## src/rtl/cpu_run_ctrl.sv

```systemverilog
// Run-mode controller: turns mode switches, a debounced step button and divided clock
// levels into a single-cycle CPU clock enable, with break handling and an issue counter.
module cpu_run_ctrl #(
  parameter int unsigned DEBOUNCE_CYCLES = 1000000,
  parameter int unsigned CNT_W           = 32
) (
  input  logic             clk100MHz,
  input  logic             rst,
  input  logic [1:0]       mode,
  input  logic             step_btn,
  input  logic             slow_clk,
  input  logic             fast_clk,
  input  logic             cpu_halt,
  output logic             cpu_ce,
  output logic [1:0]       state,
  output logic [CNT_W-1:0] cycle_cnt
);

  localparam int unsigned DbW = (DEBOUNCE_CYCLES > 1) ? $clog2(DEBOUNCE_CYCLES) : 1;
  localparam logic [DbW-1:0] DbMax = DbW'(DEBOUNCE_CYCLES - 1);

  localparam logic [1:0] StStop = 2'b00;
  localparam logic [1:0] StRun  = 2'b01;
  localparam logic [1:0] StBrk  = 2'b10;

  localparam logic [1:0] ModeHalt = 2'b00;
  localparam logic [1:0] ModeStep = 2'b01;

  // Synchronizers
  logic [1:0] mode_m_q, mode_s_q;
  logic       btn_m_q, btn_s_q;

  always_ff @(posedge clk100MHz or negedge rst) begin
    if (!rst) begin
      mode_m_q <= 2'b00;
      mode_s_q <= 2'b00;
      btn_m_q  <= 1'b0;
      btn_s_q  <= 1'b0;
    end else begin
      mode_m_q <= mode;
      mode_s_q <= mode_m_q;
      btn_m_q  <= step_btn;
      btn_s_q  <= btn_m_q;
    end
  end

  // Debounce
  logic           btn_db_q, btn_db_d;
  logic           btn_db_prev_q;
  logic [DbW-1:0] db_cnt_q, db_cnt_d;
  logic           step_pulse;

  always_comb begin
    btn_db_d = btn_db_q;
    db_cnt_d = '0;
    if (btn_s_q != btn_db_q) begin
      if (db_cnt_q == DbMax) begin
        btn_db_d = btn_s_q;
      end else begin
        db_cnt_d = db_cnt_q + 1'b1;
      end
    end
  end

  always_ff @(posedge clk100MHz or negedge rst) begin
    if (!rst) begin
      btn_db_q      <= 1'b0;
      btn_db_prev_q <= 1'b0;
      db_cnt_q      <= '0;
    end else begin
      btn_db_q      <= btn_db_d;
      btn_db_prev_q <= btn_db_q;
      db_cnt_q      <= db_cnt_d;
    end
  end

  assign step_pulse = btn_db_q & ~btn_db_prev_q;

  // Clock-level edge detect; held high in reset so a high level at release is not a tick
  logic slow_q, fast_q;
  logic slow_tick, fast_tick;

  always_ff @(posedge clk100MHz or negedge rst) begin
    if (!rst) begin
      slow_q <= 1'b1;
      fast_q <= 1'b1;
    end else begin
      slow_q <= slow_clk;
      fast_q <= fast_clk;
    end
  end

  assign slow_tick = slow_clk & ~slow_q;
  assign fast_tick = fast_clk & ~fast_q;

  // Run FSM, enable and issue counter
  logic [1:0]       state_q, state_d;
  logic             ce_q, ce_d;
  logic [CNT_W-1:0] cnt_q, cnt_d;
  logic             cnt_clr;

  always_comb begin
    state_d = state_q;
    ce_d    = 1'b0;
    cnt_clr = 1'b0;
    case (state_q)
      StStop: begin
        if (cpu_halt) begin
          state_d = StBrk;
        end else if (mode_s_q[1]) begin
          state_d = StRun;
        end else if (mode_s_q == ModeStep) begin
          ce_d = step_pulse;
        end
      end
      StRun: begin
        // A tick coinciding with leaving RUN is dropped
        if (cpu_halt) begin
          state_d = StBrk;
        end else if (!mode_s_q[1]) begin
          state_d = StStop;
        end else begin
          ce_d = mode_s_q[0] ? fast_tick : slow_tick;
        end
      end
      StBrk: begin
        // Only an explicit pass through HALT releases a break
        if (!cpu_halt && (mode_s_q == ModeHalt)) begin
          state_d = StStop;
          cnt_clr = 1'b1;
        end
      end
      default: begin
        state_d = StStop;
      end
    endcase
  end

  always_comb begin
    if (cnt_clr) begin
      cnt_d = '0;
    end else begin
      cnt_d = cnt_q + CNT_W'(ce_d);
    end
  end

  always_ff @(posedge clk100MHz or negedge rst) begin
    if (!rst) begin
      state_q <= StStop;
      ce_q    <= 1'b0;
      cnt_q   <= '0;
    end else begin
      state_q <= state_d;
      ce_q    <= ce_d;
      cnt_q   <= cnt_d;
    end
  end

  assign cpu_ce    = ce_q;
  assign state     = state_q;
  assign cycle_cnt = cnt_q;

endmodule

```

## config.mk

```make
export PLATFORM = ihp-sg13g2
export DESIGN_NAME = cpu_run_ctrl
export DESIGN_NICKNAME = d
export VERILOG_FILES = /design/src/rtl/cpu_run_ctrl.sv
export SDC_FILE = /design/constraint.sdc
export NUM_CORES = 1
export LEC_CHECK = 0
export BUFFER_PORTS_ARGS = -buffer_cell sg13g2_buf_2
export CORE_UTILIZATION = 52
export CTS_BUF_LIST = sg13g2_buf_16
export CTS_CLUSTER_DIAMETER = 120
export DETAILED_ROUTE_END_ITERATION = 10
export GPL_ROUTABILITY_DRIVEN = 0
export GPL_TIMING_DRIVEN = 0
export PLACE_DENSITY_LB_ADDON = 0.3
export SYNTH_ARGS = -nofsm -noshare
export SYNTH_HDL_FRONTEND = slang
export SYNTH_SLANG_ARGS = --single-unit
```

## constraint.sdc

```tcl
create_clock -name clk100MHz -period 1.2 [get_ports clk100MHz]
set_input_delay 0.12 -clock clk100MHz [delete_from_list [all_inputs] [get_ports clk100MHz]]
set_output_delay 0.12 -clock clk100MHz [all_outputs]
set_load 0.01 [all_outputs]
```

==> flow_summary.json <==
{
  "grt_pass1_wl_um": 19000,
  "boundary_pins": 43,
  "setup_viol_count_final": 27,
  "reg2reg_slack_ns": -0.16,
  "drt_drc_violations_left": 0,
  "number_of_nets_with_antenna_violations_after_routing": 0,
  "hold_path.startpoint": "slow_clk",
  "power_mw": 6.08,
  "final_design_area_no_fill_mm2": 0.00820,
  "synth_cell_types": 27,
  "pwr_density_cell_mw_per_mm2": 741,
  "detailed_place_hpwl_um": 8020,
  "main_synth_ff_type": "dfrbpq_1",
  "crit_type": "register to register",
  "vdd_drop_max_uv": 4420,
  "power.static_leakage_nw": 241,
  "number_of_clock_sinks": 65,
  "failed_checks": "fanout limit, setup timing",
  "chipHeight_um": 141,
  "endpoint_kind": "register",
  "drt-vias-per-instance": 6.51,
  "htreeDepth": 4,
  "ys_warn_count": 1,
  "unrepaired_setup_endpoints_after_global_routing": "yes",
  "post-route-period-util_pct": 113,
  "synth.top_cells.by_count": "65 x dfrbpq_1, 46 x nor2_1, 20 x inv_1",
  "die_w_um": 141,
  "detail_route.first_pass.iterations": 5,
  "timing.critical_path.from_type": "register",
  "antenna_found_initial": 0,
  "grt_max_degree": 17,
  "nNetsFinal": 473,
  "postSynthAreaPerCell_um2": 17.4,
  "drv_slew": 0,
  "area_growth_pct": 39.5,
  "setup-tns-final_ns": -2.13,
  "timing.rr.end": "cycle_cnt[22]$_DFF_PN0_",
  "layout_setup_ws_ns": -0.158,
  "worst_r2r_path_depth": 7,
  "post_route_cells_drive_above_1_share_pct": 28.0,
  "cts.reportedPaths.clkPinSlew_ns": 0.02,
  "drv_fanout": 1,
  "wl_um": 13800,
  "min_path_type": "input port to register",
  "instances_no_fill": 478,
  "syn-cell-area_mm2": 0.00588,
  "synth_seq_area_share_pct": 54.2,
  "layout_min_cycle_time_ns": 1.36,
  "first_global_vias": 2862,
  "later_pin_clock_latency_in_the_skew_report_ns": 0.22,
  "ys_ff_latch": 65,
  "avgRoutedWirePerCell_um": 28.9,
  "worst_hold_path.num_cells": 2,
  "clk_root_buffer_cell": "buf_16",
  "yosys.cell_count.top_type": "dfrbpq_1",
  "clock.fmax_ghz": 0.736,
  "netlist_top_cells_area": "dfrbpq_1 54%, nor2_1 5.7%, mux2_1 4.9%",
  "critical_path.max_fanout": 8,
  "worst-endpoint-arrival_ns": 1.45,
  "core_region_area_mm2": 0.0108,
  "post-place-ws_ns": -0.420,
  "tapcell.inserted": 0,
  "gr-total-overflow": 0,
  "cts_inserted_buffers": 17,
  "hold_violation_count_in_the_final_report": 0,
  "crit-reg2reg-launch": "cycle_cnt[8]$_DFF_PN0_",
  "max_slew_margin_pct": 89.7,
  "dpl.cell_count": 400,
  "min_delay_worst_endpoint": "slow_q$_DFF_PN1_",
  "first_iter_violations": 260,
  "yosysTopAreaCellShare_pct": 54.2,
  "total_number_of_placement_rows": 27,
  "globalRouteTotalUtil_pct": 8.44,
  "synth_net_count": 345,
  "maxCapViolations": 0,
  "postLayoutCoreUtil_pct": 76.1,
  "status": "complete, but fails checks",
  "post_synth_inst_count": 337,
  "dieArea_mm2": 0.0200,
  "postPlaceCellArea_mm2": 0.00647,
  "post_synth_top_area_cell": "dfrbpq_1",
  "critical_path_required_ns": 1.29,
  "cts-root-to-sink-buffers": 2,
  "number_of_antenna_diodes": 0,
  "dr_total_vias": 3111,
  "skew_ns": 0.0124,
  "start_util_pct": 54.5,
  "tightestPinTransition_ns": 0.258,
  "hold-worst-slack_ns": 0.0335,
  "cts_tree": "built",
  "port_buffers": 42
}
[cells by family (layout without fill, tap and decap cells)]
kind of cell | after synthesis | in the layout | share of synthesized area (%)
mux | 16 | 16 | 4.94
xor+xnor | 21 | 21 | 5.19
simple gates | 162 | 162 | 25.9
flops | 65 | 65 | 54.2
compound gates | 38 | 38 | 6.02
buf+inv | 35 | 176 | 3.77
[placed cells by master, fill, tap and decap left out, drive strengths merged, types with 8 or more instances in the layout]
cell type,instances
nand4,18
buf,138
xnor2,11
nor2,46
nor3,10
inv,35
dfrbpq,65
and2,8
a21oi,17
nor2b,11
nand3,14
o21ai,18
mux2,16
nand2,19
xor2,10
and4,10
nor4,8
[area by class of cell]
type	count	area, µm²
Inverter	20	109
Buffer	14	254
Fill cell	405	2580
Sequential cell	65	3220
Timing Repair Buffer	110	1160
Clock buffer	17	771
Multi-Input combinational cell	237	2600
Clock inverter	15	81.6
[timing repair]
action	in CTS	in global routing
pin swaps	18	25
endpoints found under the setup margin	46	41
hold buffers	3	0
gates resized for setup	39	47
hold endpoints to repair	3	0
setup buffers	15	31
[report_power, final]
group	total (mW)	switching, mW	internal, mW
sequential	2.99	0.0222	2.97
combinational	0.167	0.0933	0.0734
clock	2.92	0.843	2.08
total	6.08	0.959	5.12
[worst max-delay path by stage]
| stage | slack [ns] | startpoint | end | cells past startpoint |
|---|---|---|---|---|
| 2_1_floorplan | -0.02 | cycle_cnt[8]$_DFF_PN0_ | cycle_cnt[22]$_DFF_PN0_ | 7 |
| 3_3_place_gp | -0.18 | db_cnt_q[0]$_DFF_PN0_ | db_cnt_q[12]$_DFF_PN0_ | 5 |
| 3_5_place_dp | -0.42 | cpu_halt | cycle_cnt[12]$_DFF_PN0_ | 11 |
| 4_1_cts | -0.1 | state[1]$_DFFE_PN0P_ | cycle_cnt[22]$_DFF_PN0_ | 7 |
| 5_1_grt | -0.21 | cycle_cnt[8]$_DFF_PN0_ | cycle_cnt[22]$_DFF_PN0_ | 7 |
| 6_report | -0.16 | cycle_cnt[8]$_DFF_PN0_ | cycle_cnt[22]$_DFF_PN0_ | 7 |
[registers in the layout (all words and copies together) (netlist names)]
signal / cells
btn_db_q: 1
btn_s_q: 1
cycle_cnt: 32
btn_db_prev_q: 1
slow_q: 1
cpu_ce: 1
btn_m_q: 1
mode_m_q: 2
mode_s_q: 2
state: 2
db_cnt_q: 20
fast_q: 1
[worst max-delay path, stage by stage (launching register included)]
cell,delay (ns)
dfrbpq_2,0.23
and4_1,0.20
nand4_1,0.17
buf_2,0.12
or2_1,0.12
buf_8,0.09
nor4_2,0.12
mux2_1,0.20
[routing by layer]
layer   wire length (µm)  track usage, %  up-vias
Metal5                 0               0        -
Metal3              5110            11.7      165
Metal4              1090           0.210        0
Metal1                 -               -     1490
Metal2              7600            23.3     1456
(Power assumes the default switching activity.)
